--- src/rtl/miso_delay_calibrator_if.sv ---
// Probe-transaction handshake between the delay calibrator and the SPI engine.
// The calibrator is the master: it raises spi_req, the engine answers with spi_ack and miso_word.
interface miso_delay_calibrator_if;
    logic        spi_req;
    logic        spi_ack;
    logic [15:0] miso_word;

    modport master (output spi_req, input spi_ack, input miso_word);
    modport slave  (input spi_req, output spi_ack, output miso_word);
endinterface

--- src/rtl/miso_delay_calibrator.sv ---
// MISO cable-delay calibrator: sweeps phase_select, probes each delay with a known reply and
// centres delay_out in the longest passing window. Optional ack watchdog: MISO_CAL_TIMEOUT_EN.
module miso_delay_calibrator #(
    parameter int unsigned NUM_DELAYS    = 12,
    parameter logic [15:0] EXPECTED      = 16'h0049,
    parameter int unsigned REPEATS       = 4,
    parameter int unsigned SETTLE_CYCLES = 2
`ifdef MISO_CAL_TIMEOUT_EN
   ,parameter int unsigned TIMEOUT_CYCLES = 4096
`endif
) (
    input  logic                     dataclk,
    input  logic                     rst_n,
    input  logic                     start,
    miso_delay_calibrator_if.master  spi,
    output logic [3:0]               delay_out,
    output logic                     busy,
    output logic                     done,
    output logic                     cal_ok,
    output logic [3:0]               best_delay,
    output logic [15:0]              pass_mask
`ifdef MISO_CAL_TIMEOUT_EN
   ,output logic                     timeout_err
`endif
);

    localparam int SETTLE_W = (SETTLE_CYCLES > 1) ? $clog2(SETTLE_CYCLES) : 1;

    typedef enum logic [2:0] {
        IDLE,
        SETTLE,
        REQ,
        CHECK,
        NEXT,
        EVAL
    } state_t;

    state_t              state_q, state_d;
    logic [3:0]          d_q, d_d;
    logic [3:0]          rep_q, rep_d;
    logic [SETTLE_W-1:0] settle_q, settle_d;
    logic [15:0]         word_q, word_d;
    logic                cur_pass_q, cur_pass_d;
    logic [15:0]         pass_mask_q, pass_mask_d;
    logic [4:0]          run_len_q, run_len_d;
    logic [4:0]          run_start_q, run_start_d;
    logic [4:0]          best_len_q, best_len_d;
    logic [4:0]          best_start_q, best_start_d;
    logic [3:0]          restore_q, restore_d;
    logic [3:0]          delay_out_q, delay_out_d;
    logic [3:0]          best_delay_q, best_delay_d;
    logic                cal_ok_q, cal_ok_d;
    logic                busy_q, busy_d;
    logic                done_q, done_d;
`ifdef MISO_CAL_TIMEOUT_EN
    logic [15:0]         wd_q, wd_d;
    logic                timeout_err_q, timeout_err_d;
`endif

    always_comb begin
        state_d      = state_q;
        d_d          = d_q;
        rep_d        = rep_q;
        settle_d     = settle_q;
        word_d       = word_q;
        cur_pass_d   = cur_pass_q;
        pass_mask_d  = pass_mask_q;
        run_len_d    = run_len_q;
        run_start_d  = run_start_q;
        best_len_d   = best_len_q;
        best_start_d = best_start_q;
        restore_d    = restore_q;
        delay_out_d  = delay_out_q;
        best_delay_d = best_delay_q;
        cal_ok_d     = cal_ok_q;
        busy_d       = busy_q;
        done_d       = 1'b0;
`ifdef MISO_CAL_TIMEOUT_EN
        // Watchdog runs only while a request is outstanding and restarts with every request.
        wd_d          = (state_q == REQ) ? wd_q + 16'd1 : 16'd0;
        timeout_err_d = timeout_err_q;
`endif

        case (state_q)
            IDLE: begin
                // The done cycle still counts as the tail of the previous run.
                if (start && !done_q) begin
                    restore_d    = delay_out_q;
                    pass_mask_d  = 16'd0;
                    run_len_d    = 5'd0;
                    run_start_d  = 5'd0;
                    best_len_d   = 5'd0;
                    best_start_d = 5'd0;
                    d_d          = 4'd0;
                    delay_out_d  = 4'd0;
                    rep_d        = 4'd0;
                    settle_d     = '0;
                    busy_d       = 1'b1;
`ifdef MISO_CAL_TIMEOUT_EN
                    timeout_err_d = 1'b0;
`endif
                    state_d      = SETTLE;
                end
            end

            SETTLE: begin
                if (32'(settle_q) + 32'd1 >= SETTLE_CYCLES) begin
                    settle_d = '0;
                    state_d  = REQ;
                end else begin
                    settle_d = settle_q + SETTLE_W'(1);
                end
            end

            REQ: begin
                if (spi.spi_ack) begin
                    word_d  = spi.miso_word;
                    state_d = CHECK;
                end
`ifdef MISO_CAL_TIMEOUT_EN
                else if (wd_q == 16'(TIMEOUT_CYCLES - 1)) begin
                    cur_pass_d    = 1'b0;
                    timeout_err_d = 1'b1;
                    state_d       = NEXT;
                end
`endif
            end

            CHECK: begin
                if (word_q != EXPECTED) begin
                    cur_pass_d = 1'b0;
                    state_d    = NEXT;
                end else if (32'(rep_q) + 32'd1 < REPEATS) begin
                    rep_d   = rep_q + 4'd1;
                    state_d = REQ;
                end else begin
                    cur_pass_d = 1'b1;
                    state_d    = NEXT;
                end
            end

            NEXT: begin
                pass_mask_d[d_q] = cur_pass_q;
                if (cur_pass_q) begin
                    if (run_len_q == 5'd0) begin
                        run_start_d = {1'b0, d_q};
                    end
                    run_len_d = run_len_q + 5'd1;
                end else begin
                    run_len_d = 5'd0;
                end
                // Strictly greater: an equal-length later window never displaces the earlier one.
                if (run_len_d > best_len_q) begin
                    best_len_d   = run_len_d;
                    best_start_d = run_start_d;
                end
                if (d_q == 4'(NUM_DELAYS - 1)) begin
                    state_d = EVAL;
                end else begin
                    d_d         = d_q + 4'd1;
                    delay_out_d = d_q + 4'd1;
                    rep_d       = 4'd0;
                    settle_d    = '0;
                    state_d     = SETTLE;
                end
            end

            EVAL: begin
                if (best_len_q != 5'd0) begin
                    best_delay_d = 4'(best_start_q + ((best_len_q - 5'd1) >> 1));
                    delay_out_d  = 4'(best_start_q + ((best_len_q - 5'd1) >> 1));
                    cal_ok_d     = 1'b1;
                end else begin
                    cal_ok_d    = 1'b0;
                    delay_out_d = restore_q;
                end
                done_d  = 1'b1;
                busy_d  = 1'b0;
                state_d = IDLE;
            end

            default: state_d = IDLE;
        endcase
    end

    always_ff @(posedge dataclk or negedge rst_n) begin
        if (!rst_n) begin
            state_q      <= IDLE;
            d_q          <= 4'd0;
            rep_q        <= 4'd0;
            settle_q     <= '0;
            word_q       <= 16'd0;
            cur_pass_q   <= 1'b0;
            pass_mask_q  <= 16'd0;
            run_len_q    <= 5'd0;
            run_start_q  <= 5'd0;
            best_len_q   <= 5'd0;
            best_start_q <= 5'd0;
            restore_q    <= 4'd0;
            delay_out_q  <= 4'd0;
            best_delay_q <= 4'd0;
            cal_ok_q     <= 1'b0;
            busy_q       <= 1'b0;
            done_q       <= 1'b0;
`ifdef MISO_CAL_TIMEOUT_EN
            wd_q          <= 16'd0;
            timeout_err_q <= 1'b0;
`endif
        end else begin
            state_q      <= state_d;
            d_q          <= d_d;
            rep_q        <= rep_d;
            settle_q     <= settle_d;
            word_q       <= word_d;
            cur_pass_q   <= cur_pass_d;
            pass_mask_q  <= pass_mask_d;
            run_len_q    <= run_len_d;
            run_start_q  <= run_start_d;
            best_len_q   <= best_len_d;
            best_start_q <= best_start_d;
            restore_q    <= restore_d;
            delay_out_q  <= delay_out_d;
            best_delay_q <= best_delay_d;
            cal_ok_q     <= cal_ok_d;
            busy_q       <= busy_d;
            done_q       <= done_d;
`ifdef MISO_CAL_TIMEOUT_EN
            wd_q          <= wd_d;
            timeout_err_q <= timeout_err_d;
`endif
        end
    end

    // Request follows the state directly so an async reset withdraws it at once.
    assign spi.spi_req = (state_q == REQ);
    assign delay_out   = delay_out_q;
    assign busy        = busy_q;
    assign done        = done_q;
    assign cal_ok      = cal_ok_q;
    assign best_delay  = best_delay_q;
    assign pass_mask   = pass_mask_q;
`ifdef MISO_CAL_TIMEOUT_EN
    assign timeout_err = timeout_err_q;
`endif

endmodule
--- src/flat_wrapper.sv ---
// flat-port wrapper written by rule: the top's interface ports become plain ports
module miso_delay_calibrator_flat 
#(
    parameter int unsigned NUM_DELAYS    = 12,
    parameter logic [15:0] EXPECTED      = 16'h0049,
    parameter int unsigned REPEATS       = 4,
    parameter int unsigned SETTLE_CYCLES = 2

)
  (dataclk, rst_n, start, delay_out, busy, done, cal_ok, best_delay, pass_mask, spi_spi_req, spi_spi_ack, spi_miso_word);
  miso_delay_calibrator_if spi_i ();
  input  logic dataclk;
  input  logic rst_n;
  input  logic start;
  output logic [3:0] delay_out;
  output logic busy;
  output logic done;
  output logic cal_ok;
  output logic [3:0] best_delay;
  output logic [15:0] pass_mask;
  output wire logic [$bits(spi_i.spi_req)-1:0] spi_spi_req;
  input wire logic [$bits(spi_i.spi_ack)-1:0] spi_spi_ack;
  input wire logic [$bits(spi_i.miso_word)-1:0] spi_miso_word;
  assign spi_spi_req = spi_i.spi_req;
  assign spi_i.spi_ack = spi_spi_ack;
  assign spi_i.miso_word = spi_miso_word;
  miso_delay_calibrator #(.NUM_DELAYS(NUM_DELAYS), .EXPECTED(EXPECTED), .REPEATS(REPEATS), .SETTLE_CYCLES(SETTLE_CYCLES)) u_core (.dataclk(dataclk), .rst_n(rst_n), .start(start), .spi(spi_i), .delay_out(delay_out), .busy(busy), .done(done), .cal_ok(cal_ok), .best_delay(best_delay), .pass_mask(pass_mask));
endmodule
--- config.mk ---
export PLATFORM = ihp-sg13g2
export DESIGN_NAME = miso_delay_calibrator_flat
export DESIGN_NICKNAME = d
export VERILOG_FILES = /design/src/rtl/miso_delay_calibrator_if.sv /design/src/rtl/miso_delay_calibrator.sv /design/src/flat_wrapper.sv
export SDC_FILE = /design/constraint.sdc
export NUM_CORES = 1
export LEC_CHECK = 0
export ABC_AREA = 0
export BUFFER_PORTS_ARGS = -buffer_cell sg13g2_buf_4
export CAP_MARGIN = 10
export CELL_PAD_IN_SITES_DETAIL_PLACEMENT = 0
export CELL_PAD_IN_SITES_GLOBAL_PLACEMENT = 2
export CORE_ASPECT_RATIO = 1.2
export CORE_MARGIN = 22
export CORE_UTILIZATION = 44
export CTS_BUF_LIST = sg13g2_buf_4 sg13g2_buf_8
export CTS_CLUSTER_DIAMETER = 80
export DETAILED_ROUTE_END_ITERATION = 10
export GPL_TIMING_DRIVEN = 0
export PLACE_DENSITY = 0.95
export SLEW_MARGIN = 20
export SYNTH_ARGS = -nofsm -noshare
export SYNTH_HDL_FRONTEND = slang
export SYNTH_SLANG_ARGS = --single-unit
--- constraint.sdc ---
create_clock -name dataclk -period 3.75 [get_ports dataclk]
set_input_delay 0.375 -clock dataclk [delete_from_list [all_inputs] [get_ports dataclk]]
set_output_delay 0.375 -clock dataclk [all_outputs]
set_load 0.02 [all_outputs]
==> results of run 1 <==
==> cell usage in the layout (no fill, tap or decap), drive strengths merged, types with 11 or more instances in the layout <==
cell	Yosys	final
mux2	37	37
inv	17	19
nand3	11	11
nand2	30	30
dfrbpq	78	78
buf	23	115
o21ai	31	31
a21oi	23	23
nand3b	15	15
nor2	20	20
==> power by group through the flow <==
| stage | Combinational [mW] | Sequential [mW] | Clock, mW |
|---|---|---|---|
| 2_1_floorplan | 0.353 | 1.45 | 0 |
| 3_3_place_gp | 0.536 | 1.45 | 0 |
| 3_5_place_dp | 0.571 | 1.46 | 0 |
| 4_1_cts | 0.572 | 1.44 | 0.548 |
| 5_1_grt | 0.621 | 1.46 | 0.578 |
| 6_report | 0.566 | 1.44 | 0.539 |
==> through the flow <==
stage,hold WS [ps],instances
floorplan,252,380
global placement,262,427
detailed placement,263,455
CTS,219,474
global route,211,474
finish,234,474
==> registers in the layout (all words and copies together) (netlist names), 5 cells and up <==
name and cells:
u_core.best_len_q 5, u_core.pass_mask 16, u_core.run_len_q 5, u_core.word_q 16
==> routing by layer <==
layer	vias up	global-route usage (%)	part of all wire [%]
Metal1	1587	-	-
Metal2	1398	15.9	54
Metal3	22	10.1	45
Metal4	0	0	0.99
Metal5	-	0	0
==> cell families after synthesis <==
| kind of cell | after synthesis |
|---|---|
| multiplexers | 37 |
| AO/OA/AOI/OAI | 73 |
| buffers and inverters | 40 |
| flip-flops | 78 |
| AND/OR/NAND/NOR | 140 |
| XOR/XNOR | 12 |
==> worst max-delay path by stage <==
stage	to	slack, ps
2_1_floorplan	u_core.best_len_q[2]$_DFFE_PN0P_	2430
3_3_place_gp	u_core.delay_out[1]$_DFFE_PN0P_	2160
3_5_place_dp	u_core.best_delay[0]$_DFFE_PN0P_	2100
4_1_cts	u_core.best_delay[0]$_DFFE_PN0P_	2080
5_1_grt	u_core.best_delay[0]$_DFFE_PN0P_	1930
6_report	u_core.best_len_q[0]$_DFFE_PN0P_	2070
==> critical path, stage by stage, from the launching register on <==
cell and delay (ps):
dfrbpq_1 190, buf_8 80, buf_1 150, nand4_1 350
and4_1 210, nor3_2 120, nand2b_2 60, o21ai_1 90
buf_4 150, mux2_1 170
==> cell type report <==
class	count	area (µm²)	area share [%]
inverter	17	92.5	1.11
multi-input combinational	262	2890	34.6
buffer	23	254	3.04
sequential	78	3820	45.8
timing repair buffer	75	885	10.6
clock buffer	17	392	4.70
clock inverter	2	10.9	0.130
==> reports/metrics.cfg, run 1 <==
[route]
drtIter0Drc = 131
routedWlPerCell_um = 27.8
route.metal3.wl_mm = 5.90
ant_nets = 0
vias = 3007
drt-vias-per-instance = 6.34
routed_wl_mm = 13.2
drcViolationCount = 0
wl_metal2_mm = 7.16
drt_pass1_iterations = 4
wl_metal4_um = 130

[min_path]
hp-start = spi_miso_word[1]
whs_path_depth = 2
hold_path_class = input port to register
hold_end = u_core.word_q[1]$_DFFE_PN0P_

[cells_and_area]
final_layout_size_suffix_gt1_share_pct = 17.1
fillers = 870
final_nets = 494
n_antenna_cell = 0
area.growth.synth_to_final_pct = 18.3
design_area_um2 = 8340
postLayoutCoreUtil_pct = 53.2

[synth]
synth_seq_area_share_pct = 54.2
synth-compound-area-share_pct = 10.3
synthCells = 380
ys_ff_latch = 78
synth.distinct_cells = 32
synth_mux_area_share_pct = 9.52
yosys_warnings = 1
synth_xor_xnor_area_share_pct = 2.47
yosysMostFrequentCell = dfrbpq_1
avgSynthCellArea_um2 = 18.6
synth.area.top_cells = dfrbpq_1 54%, mux2_1 9.5%, o21ai_1 4.0%
synth_comb_area_leader = simple AND/OR/NAND/NOR gates
ys_top_cells_by_count = 78 x dfrbpq_1, 37 x mux2_1, 31 x o21ai_1, 29 x nand2_1, 23 x a21oi_1
netlist.area_leader.share_pct = 54.2
synth_area_um2 = 7050
yosys.area.top_type = dfrbpq_1
synth_nets = 400
ys.flop_type = dfrbpq_1
synth-simple-area-share_pct = 18.7

[worst_setup_path]
cp_max_fo = 8
start_kind = register
worstSetupStartpoint = u_core.run_len_q[0]$_DFFE_PN0P_
r2r_end = u_core.best_len_q[0]$_DFFE_PN0P_
worst_ep_arrival_time_ps = 1890
criticalPathCategory = register to register
reg2reg_from = u_core.run_len_q[0]$_DFFE_PN0P_
cp_data_required_time_ps = 3960
ff2ff_path_depth = 9
crit_path_end_kind = register
r2r_slack_ps = 2070

[run_status]
violations = max-fanout violations
status = complete, but fails checks

[global_route]
grt_pass1_vias = 3202
grt_util_all_layers_pct = 6.33
grt-ovfl-total = 0
grt_pass1_wl_mm = 21.0
antenna_found_initial = 0
grt_max_degree = 17

[floorplanning]
die_h_um = 183
num_rows = 36
core-area_um2 = 15700
start_util_pct = 45.0
tap_cells = 0
ios = 48
dieWidth_um = 160
dieArea_um2 = 29200

[placement]
place_ws_ps = 2100
dpl.hpwl_mm = 10.3
gp_congestion = 0.504
numPortBuffers = 47
placed_area_um2 = 7940

[sta]
clock.fmax_ghz = 0.596
fin_crit_sh_pct = 44.7
rsz0062_at_grt = no
setup-tns-final_ps = 0
final_max_slew_viol_count = 0
fin_skew_ps = 4.49
max_slew_margin_pct = 83.3
setup-violations-final = 0
worst-slew-pin-transition_ps = 418
worst_slack_ps = 2070
drv_fanout = 1
fin_crit_ps = 1680
hold_violations = 0

[pwr]
seqPwrFrac_pct = 56.6
ir_worst_vdd_mv = 4.20
intPower_mw = 1.97
swShare_pct = 22.6
total_power_mw = 2.54
power_density_nw_per_um2 = 305
p_sw_uw = 575
leakage_nw = 509
power_frac_comb_pct = 22.2
clock_power_share_pct = 21.2

[clocking]
cts_num_sinks = 78
cts_setup_buffers = 0
numCtsBuffers = 17
h-tree-depth = 4
ctsResizeCount = 0
cts_hold_buffers = 0
cts_root_buffer = buf_4
tritoncts = done
clk_pin_slew_ps = 30
clock_path_buffers = 2
worstSkewPairLatency_ps = 330

[run]
cap_viol_max_count = 0

Power figures use the tool's default switching activity.
==> inputs of run 2 (changes only) <==
ABC_AREA = 1   (was 0)
CORE_UTILIZATION = 39   (was 44)
PLACE_DENSITY = 0.93   (was 0.95)
clock period = 1.66 ns   (was 3.75 ns; I/O delays follow)
==> reports/metrics.cfg, run 2 <==
[pwr]
clock_power_share_pct = 22.2  ; was 21.2%
ir_worst_vdd_mv = 6.44  ; was 4.20 mV
seqPwrFrac_pct = 58.3  ; was 56.6%
p_sw_mw = 1.28  ; was 575 µW
power_frac_comb_pct = 19.5  ; was 22.2%
total_power_mw = 5.58  ; was 2.54 mW
power_density_nw_per_um2 = 687  ; was 305 nW/µm²
intPower_mw = 4.30  ; was 1.97 mW
swShare_pct = 22.9  ; was 22.6%
leakage_nw = 616  ; was 509 nW

[cells_and_area]
final_layout_size_suffix_gt1_share_pct = 18.5  ; was 17.1%
area.growth.synth_to_final_pct = 19.0  ; was 18.3%
final_cell_mix = 78 x dfrbpq_1, 74 x nand2_1, 48 x buf_4, 46 x inv_1, 41 x nand3_1  ; was 78 x dfrbpq_1, 52 x buf_4, 39 x buf_1, 37 x mux2_1, 31 x o21ai_1
design_area_um2 = 8120  ; was 8340 µm²
layoutNonFillerInstCount = 509  ; was 474
final_common_cell = dfrbpq_1  ; unchanged
n_antenna_cell = 0  ; unchanged
postLayoutCoreUtil_pct = 46.9  ; was 53.2%
final_nets = 529  ; was 494

[synth]
synth_seq_area_share_pct = 56.0  ; was 54.2%
ys.flop_type = dfrbpq_1  ; unchanged
synth_nets = 437  ; was 400
avgSynthCellArea_um2 = 16.4  ; was 18.6 µm²
synth.distinct_cells = 25  ; was 32
synth.area.top_cells = dfrbpq_1 56%, nand2_1 7.9%, nand3_1 5.4%  ; was dfrbpq_1 54%, mux2_1 9.5%, o21ai_1 4.0%
synth_area_um2 = 6830  ; was 7050 µm²
yosys_warnings = 1  ; unchanged
yosysMostFrequentCell = dfrbpq_1  ; unchanged
ys_top_cells_by_count = 78 x dfrbpq_1, 74 x nand2_1, 44 x inv_1, 41 x nand3_1, 33 x o21ai_1  ; was 78 x dfrbpq_1, 37 x mux2_1, 31 x o21ai_1, 29 x nand2_1, 23 x a21oi_1
netlist.area_leader.share_pct = 56.0  ; was 54.2%
synthCells = 417  ; was 380
ys_ff_latch = 78  ; unchanged
yosys.area.top_type = dfrbpq_1  ; unchanged

[min_path]
hold_path_class = input port to register  ; unchanged
whs_path_depth = 3  ; was 2

[placement]
numPortBuffers = 47  ; unchanged
placed_area_um2 = 7690  ; was 7940 µm²
gp_congestion = 0.508  ; was 0.504
dpl.cell_count = 489  ; was 455
place_ws_ps = -20.9  ; was 2100 ps
dpl.hpwl_mm = 9.79  ; was 10.3 mm

[floorplanning]
ios = 48  ; unchanged
tap_cells = 0  ; unchanged
dieWidth_um = 165  ; was 160 µm
dieArea_um2 = 31100  ; was 29200 µm²
num_rows = 38  ; was 36
start_util_pct = 39.5  ; was 45.0%
die_h_um = 189  ; was 183 µm
core-area_um2 = 17300  ; was 15700 µm²

[clocking]
cts_hold_buffers = 0  ; unchanged
h-tree-depth = 4  ; unchanged
clk_pin_slew_ps = 30  ; about the same
cts_root_buffer = buf_8  ; was buf_4
numCtsBuffers = 17  ; unchanged
cts_num_sinks = 78  ; unchanged
worstSkewPairLatency_ps = 220  ; was 330 ps
clock_path_buffers = 2  ; unchanged
tritoncts = done  ; unchanged

[worst_setup_path]
worst_ep_arrival_time_ps = 1600  ; was 1890 ps
cp_max_fo = 8  ; unchanged
crit_path_frequent_cell = nor2_2
path_cells = inv_4 -> nand2_2 -> nor3_1 -> nor2_2 -> inv_1 -> buf_2 -> nor2_2 -> buf_1 -> nor2_2 -> nor3_1 -> a22oi_1  ; was buf_8 -> buf_1 -> nand4_1 -> and4_1 -> nor3_2 -> nand2b_2 -> o21ai_1 -> buf_4 -> mux2_1
slowest_delay_ps = 220  ; was 350 ps
start_kind = register  ; unchanged
criticalPathCategory = register to register  ; unchanged
ff2ff_path_depth = 11  ; was 9
crit_path_end_kind = register  ; unchanged
cp_data_required_time_ps = 1750  ; was 3960 ps
worst_path_max_delay_cell = dfrbpq_1  ; was nand4_1

[run_status]
status = complete, but fails checks  ; unchanged
violations = max-fanout violations  ; unchanged

[sta]
whs_ps = 119  ; was 234 ps
drv_fanout = 1  ; unchanged
fin_crit_sh_pct = 90.9  ; was 44.7%
fin_crit_ps = 1510  ; was 1680 ps
rsz0062_at_grt = no  ; unchanged
clock.fmax_ghz = 0.662  ; was 0.596 GHz
worst_slack_ps = 150  ; was 2070 ps
worst-slew-pin-transition_ps = 330  ; was 418 ps
hold_violations = 0  ; unchanged
max_slew_margin_pct = 86.8  ; was 83.3%
fin_skew_ps = 5.55  ; was 4.49 ps
setup-violations-final = 0  ; unchanged
setup-tns-final_ps = 0  ; unchanged
final_max_slew_viol_count = 0  ; unchanged

[global_route]
grt_use_metal4_pct = 0  ; unchanged
grt_pass1_wl_mm = 19.9  ; was 21.0 mm
grt_util_all_layers_pct = 5.62  ; was 6.33%
metal3_usage_pct = 9.02  ; was 10.1%
grt-ovfl-total = 0  ; unchanged
grt-busiest-layer = Metal2  ; unchanged
grt_max_degree = 17  ; unchanged
metal2_usage_pct = 13.9  ; was 15.9%
antenna_found_initial = 0  ; unchanged
grt_pass1_vias = 3148  ; was 3202

[route]
drt-vias-per-instance = 5.89  ; was 6.34
vias = 2996  ; was 3007
ant_nets = 0  ; unchanged
drtIter0Drc = 145  ; was 131
drcViolationCount = 0  ; unchanged
routedWlPerCell_um = 24.3  ; was 27.8 µm
routed_wl_mm = 12.4  ; was 13.2 mm
drt_pass1_iterations = 4  ; unchanged

[run]
cap_viol_max_count = 0  ; unchanged

==> run 2: worst paths after layout <==
kind / start / end / slack (ps)
max: u_core.state_q[1]$_DFFE_PN0P_ / u_core.delay_out[2]$_DFFE_PN0P_ / 150
min: spi_miso_word[1] / u_core.word_q[1]$_DFFE_PN0P_ / 120
max reg2reg: u_core.state_q[1]$_DFFE_PN0P_ / u_core.delay_out[2]$_DFFE_PN0P_ / 150
min reg2reg: u_core.rep_q[3]$_DFFE_PN0P_ / u_core.rep_q[3]$_DFFE_PN0P_ / 280
max in group asynchronous: rst_n / u_core.word_q[5]$_DFFE_PN0P_ / 760
min in group asynchronous: rst_n / u_core.settle_q$_DFFE_PN0P_ / 490
==> run 2: final cells by class <==
cell class                      instances  area [µm²]
Clock inverter                          2        10.9
Inverter                               49         287
Clock buffer                           17         401
Multi-Input combinational cell        280        2630
Timing Repair Buffer                   73         878
Sequential cell                        78        3820
Buffer                                 10        99.8
Fill cell                            1041        9180
==> run 2: per-layer routing <==
| metal | wire length [µm] | up-vias | part of all wire [%] |
|---|---|---|---|
| Metal3 | 5610 | 14 | 45 |
| Metal1 | - | 1619 | - |
| Metal5 | 0 | - | 0 |
| Metal4 | 114 | 0 | 0.92 |
| Metal2 | 6670 | 1363 | 54 |
==> run 2: power by group through the flow <==
stage / registers, mW / logic [mW] / clock network, mW
finish: 3.25 / 1.09 / 1.24
global route: 3.29 / 1.22 / 1.33
CTS: 3.26 / 1.08 / 1.27
detailed placement: 3.29 / 1.08 / 0
global placement: 3.27 / 1.01 / 0
floorplan: 3.27 / 0.684 / 0
==> run 2: worst max-delay path: cells and delay by family (launching register included) <==
kind	cells	cell delay, ps
simple gates	6	650
buf+inv	4	430
flops	1	220
compound gates	1	70
==> run 2: cells by family (layout without fill, tap and decap cells) <==
family | count (synthesis) | after routing | synth area share [%]
xor+xnor | 6 | 6 | 1.28
mux | 16 | 16 | 4.25
simple gates | 193 | 193 | 23.7
buf+inv | 59 | 151 | 5.58
flops | 78 | 78 | 56.0
compound gates | 65 | 65 | 9.25
==> run 2: repair_timing <==
item                       CTS  global route
pin swaps                    0             1
setup buffers                0             1
gates resized for setup      1             4
setup endpoints to repair    8            17
==> inputs of run 3 (changes only) <==
BUFFER_PORTS_ARGS = unset   (was -buffer_cell sg13g2_buf_4)
CORE_UTILIZATION = 42   (was 39)
DONT_BUFFER_PORTS = 1   (was unset)
PLACE_DENSITY = 0.94   (was 0.93)
==> reports/metrics.cfg, run 3 (synthesized netlist as in run 2, its figures left out) <==
[sta]
fin_crit_ps = 1460  ; was 1510 ps
drv_fanout = 1  ; unchanged
clock.fmax_ghz = 0.683  ; was 0.662 GHz
setup-tns-final_ps = 0  ; unchanged
fin_skew_ps = 4.36  ; was 5.55 ps
rsz0062_at_grt = no  ; unchanged
fin_crit_sh_pct = 88.1  ; was 90.9%
hold_violations = 54  ; was 0
worst-slew-pin-transition_ps = 317  ; was 330 ps
final_max_slew_viol_count = 0  ; unchanged
max_slew_margin_pct = 87.4  ; was 86.8%
setup-violations-final = 0  ; unchanged
worst_slack_ps = 197  ; was 150 ps
whs_ps = -47.7  ; was 119 ps

[global_route]
antenna_found_initial = 0  ; unchanged
grt_max_degree = 59  ; was 17
grt_util_all_layers_pct = 5.70  ; was 5.62%
grt-ovfl-total = 0  ; unchanged
grt_pass1_wl_mm = 18.8  ; was 19.9 mm
grt_pass1_vias = 2868  ; was 3148

[worst_setup_path]
criticalPathCategory = register to register  ; unchanged
worst_path_max_delay_cell = dfrbpq_1  ; unchanged
crit_path_frequent_cell = nand2_1  ; was nor2_2
cp_max_fo = 8  ; unchanged
cp_top_family = buffers and inverters  ; was simple AND/OR/NAND/NOR gates
cp_data_required_time_ps = 1870  ; was 1750 ps
crit_buf_inv = 6  ; was 4
ff2ff_path_depth = 16  ; was 11
slowest_delay_ps = 170  ; was 220 ps
crit_path_end_kind = register  ; unchanged
path_cells = buf_4 -> inv_4 -> buf_2 -> a21oi_1 -> nand2_1 -> nand2_1 -> nand2_1 -> nand3_1 -> nand2_1 -> nand2b_1 -> buf_8 -> buf_2 -> nand2_2 -> buf_2 -> nand2_1 -> nand2_1  ; was inv_4 -> nand2_2 -> nor3_1 -> nor2_2 -> inv_1 -> buf_2 -> nor2_2 -> buf_1 -> nor2_2 -> nor3_1 -> a22oi_1
start_kind = register  ; unchanged
worst_ep_arrival_time_ps = 1680  ; was 1600 ps
cp.depth = 16  ; was 11

[clocking]
worstSkewPairLatency_ps = 330  ; was 220 ps
clk_pin_slew_ps = 30  ; about the same
tritoncts = done  ; unchanged
cts_root_buffer = buf_4  ; was buf_8
cts_num_sinks = 78  ; unchanged
clock_path_buffers = 2  ; unchanged
numCtsBuffers = 17  ; unchanged
h-tree-depth = 4  ; unchanged

[route]
routedWlPerCell_um = 25.3  ; was 24.3 µm
routed_wl_mm = 11.9  ; was 12.4 mm
vias = 2831  ; was 2996
drt_pass1_iterations = 6  ; was 4
ant_nets = 0  ; unchanged
drtIter0Drc = 114  ; was 145
drt-vias-per-instance = 6.02  ; was 5.89
drcViolationCount = 0  ; unchanged

[floorplanning]
dieWidth_um = 160  ; was 165 µm
ios = 48  ; unchanged
start_util_pct = 43.2  ; was 39.5%
dieArea_um2 = 29500  ; was 31100 µm²
num_rows = 36  ; was 38
core-area_um2 = 15800  ; was 17300 µm²
die_h_um = 184  ; was 189 µm
tap_cells = 0  ; unchanged

[pwr]
ir_worst_vdd_mv = 9.37  ; was 6.44 mV
leakage_nw = 553  ; was 616 nW
power_density_nw_per_um2 = 710  ; was 687 nW/µm²
total_power_mw = 5.46  ; was 5.58 mW

[placement]
numPortBuffers = 0  ; was 47
placed_area_um2 = 6910  ; was 7690 µm²
gp_congestion = 0.521  ; was 0.508
place_ws_ps = 0.609  ; was -20.9 ps
dpl.cell_count = 428  ; was 489
dpl.hpwl_mm = 8.66  ; was 9.79 mm

[cells_and_area]
final_nets = 490  ; was 529
final_cell_mix = 78 x dfrbpq_1, 74 x nand2_1, 46 x inv_1, 41 x nand3_1, 33 x o21ai_1  ; was 78 x dfrbpq_1, 74 x nand2_1, 48 x buf_4, 46 x inv_1, 41 x nand3_1
multi_input_area_um2 = 2640  ; was 2630 µm²
final_layout_size_suffix_gt1_share_pct = 10.6  ; was 18.5%
fillers = 889  ; was 1041
layoutNonFillerInstCount = 470  ; was 509
design_area_um2 = 7700  ; was 8120 µm²
area.growth.synth_to_final_pct = 12.7  ; was 19.0%
postLayoutCoreUtil_pct = 48.7  ; was 46.9%
n_antenna_cell = 0  ; unchanged
final_common_cell = dfrbpq_1  ; unchanged
seq_area_um2 = 3820  ; unchanged

[run]
cap_viol_max_count = 0  ; unchanged

[run_status]
violations = negative hold slack, max-fanout violations  ; was max-fanout violations
status = complete, but fails checks  ; unchanged

[min_path]
hold_path_class = input port to async pin  ; was input port to register

[run 3: cell types whose count changed in the layout (fill, tap and decap cells not counted), sizes merged]
cell | previous run | this run
buf | 100 | 40
dlygate4sd3 | 0 | 21
[run 3: area by class of cell]
type / instances / area share, %
Buffer: 10 / 1.30
Clock buffer: 17 / 5.09
Clock inverter: 2 / 0.141
Inverter: 49 / 3.72
Multi-Input combinational cell: 280 / 34.3
Sequential cell: 78 / 49.6
Timing Repair Buffer: 34 / 5.80
[run 3: worst register-to-register path, stage by stage (launching register included)]
cell,delay (ps)
dfrbpq_1,170
buf_4,120
inv_4,40
buf_2,120
a21oi_1,110
nand2_1,80
nand2_1,40
nand2_1,60
nand3_1,40
nand2_1,60
nand2b_1,60
buf_8,80
buf_2,110
nand2_2,60
buf_2,120
nand2_1,50
nand2_1,40
[run 3: metal layers]
metal   global-route usage, %  routed length (µm)
Metal2                   14.5                6280
Metal3                   9.00                5260
Metal4                      0                 348
Metal5                      0                   0
[run 3: final timing paths]
| path | endpoint | slack [ps] | start |
|---|---|---|---|
| setup / recovery | u_core.best_len_q[3]$_DFFE_PN0P_ | 200 | u_core.cur_pass_q$_DFFE_PN0P_ |
| hold / removal | u_core.run_start_q[2]$_DFFE_PN0P_ | -50 | rst_n |
| setup reg to reg | u_core.best_len_q[3]$_DFFE_PN0P_ | 200 | u_core.cur_pass_q$_DFFE_PN0P_ |
| hold reg to reg | u_core.rep_q[2]$_DFFE_PN0P_ | 280 | u_core.rep_q[2]$_DFFE_PN0P_ |
| max in group asynchronous | u_core.word_q[4]$_DFFE_PN0P_ | 1020 | rst_n |
| min in group dataclk | u_core.word_q[0]$_DFFE_PN0P_ | 230 | spi_spi_ack |
[run 3: repair_timing]
item                                    in CTS  in global routing
hold endpoints to repair                    31                  0
resized for setup                            1                  7
endpoints found under the setup margin       8                 20
hold buffers                                21                  0
setup buffers                                0                  0
[run 3: power by group]
| part | total [mW] | internal (mW) | switching (mW) |
|---|---|---|---|
| combinational | 0.956 | 0.401 | 0.555 |
| clock | 1.20 | 0.728 | 0.473 |
| sequential | 3.31 | 3.09 | 0.215 |
| total | 5.46 | 4.22 | 1.24 |
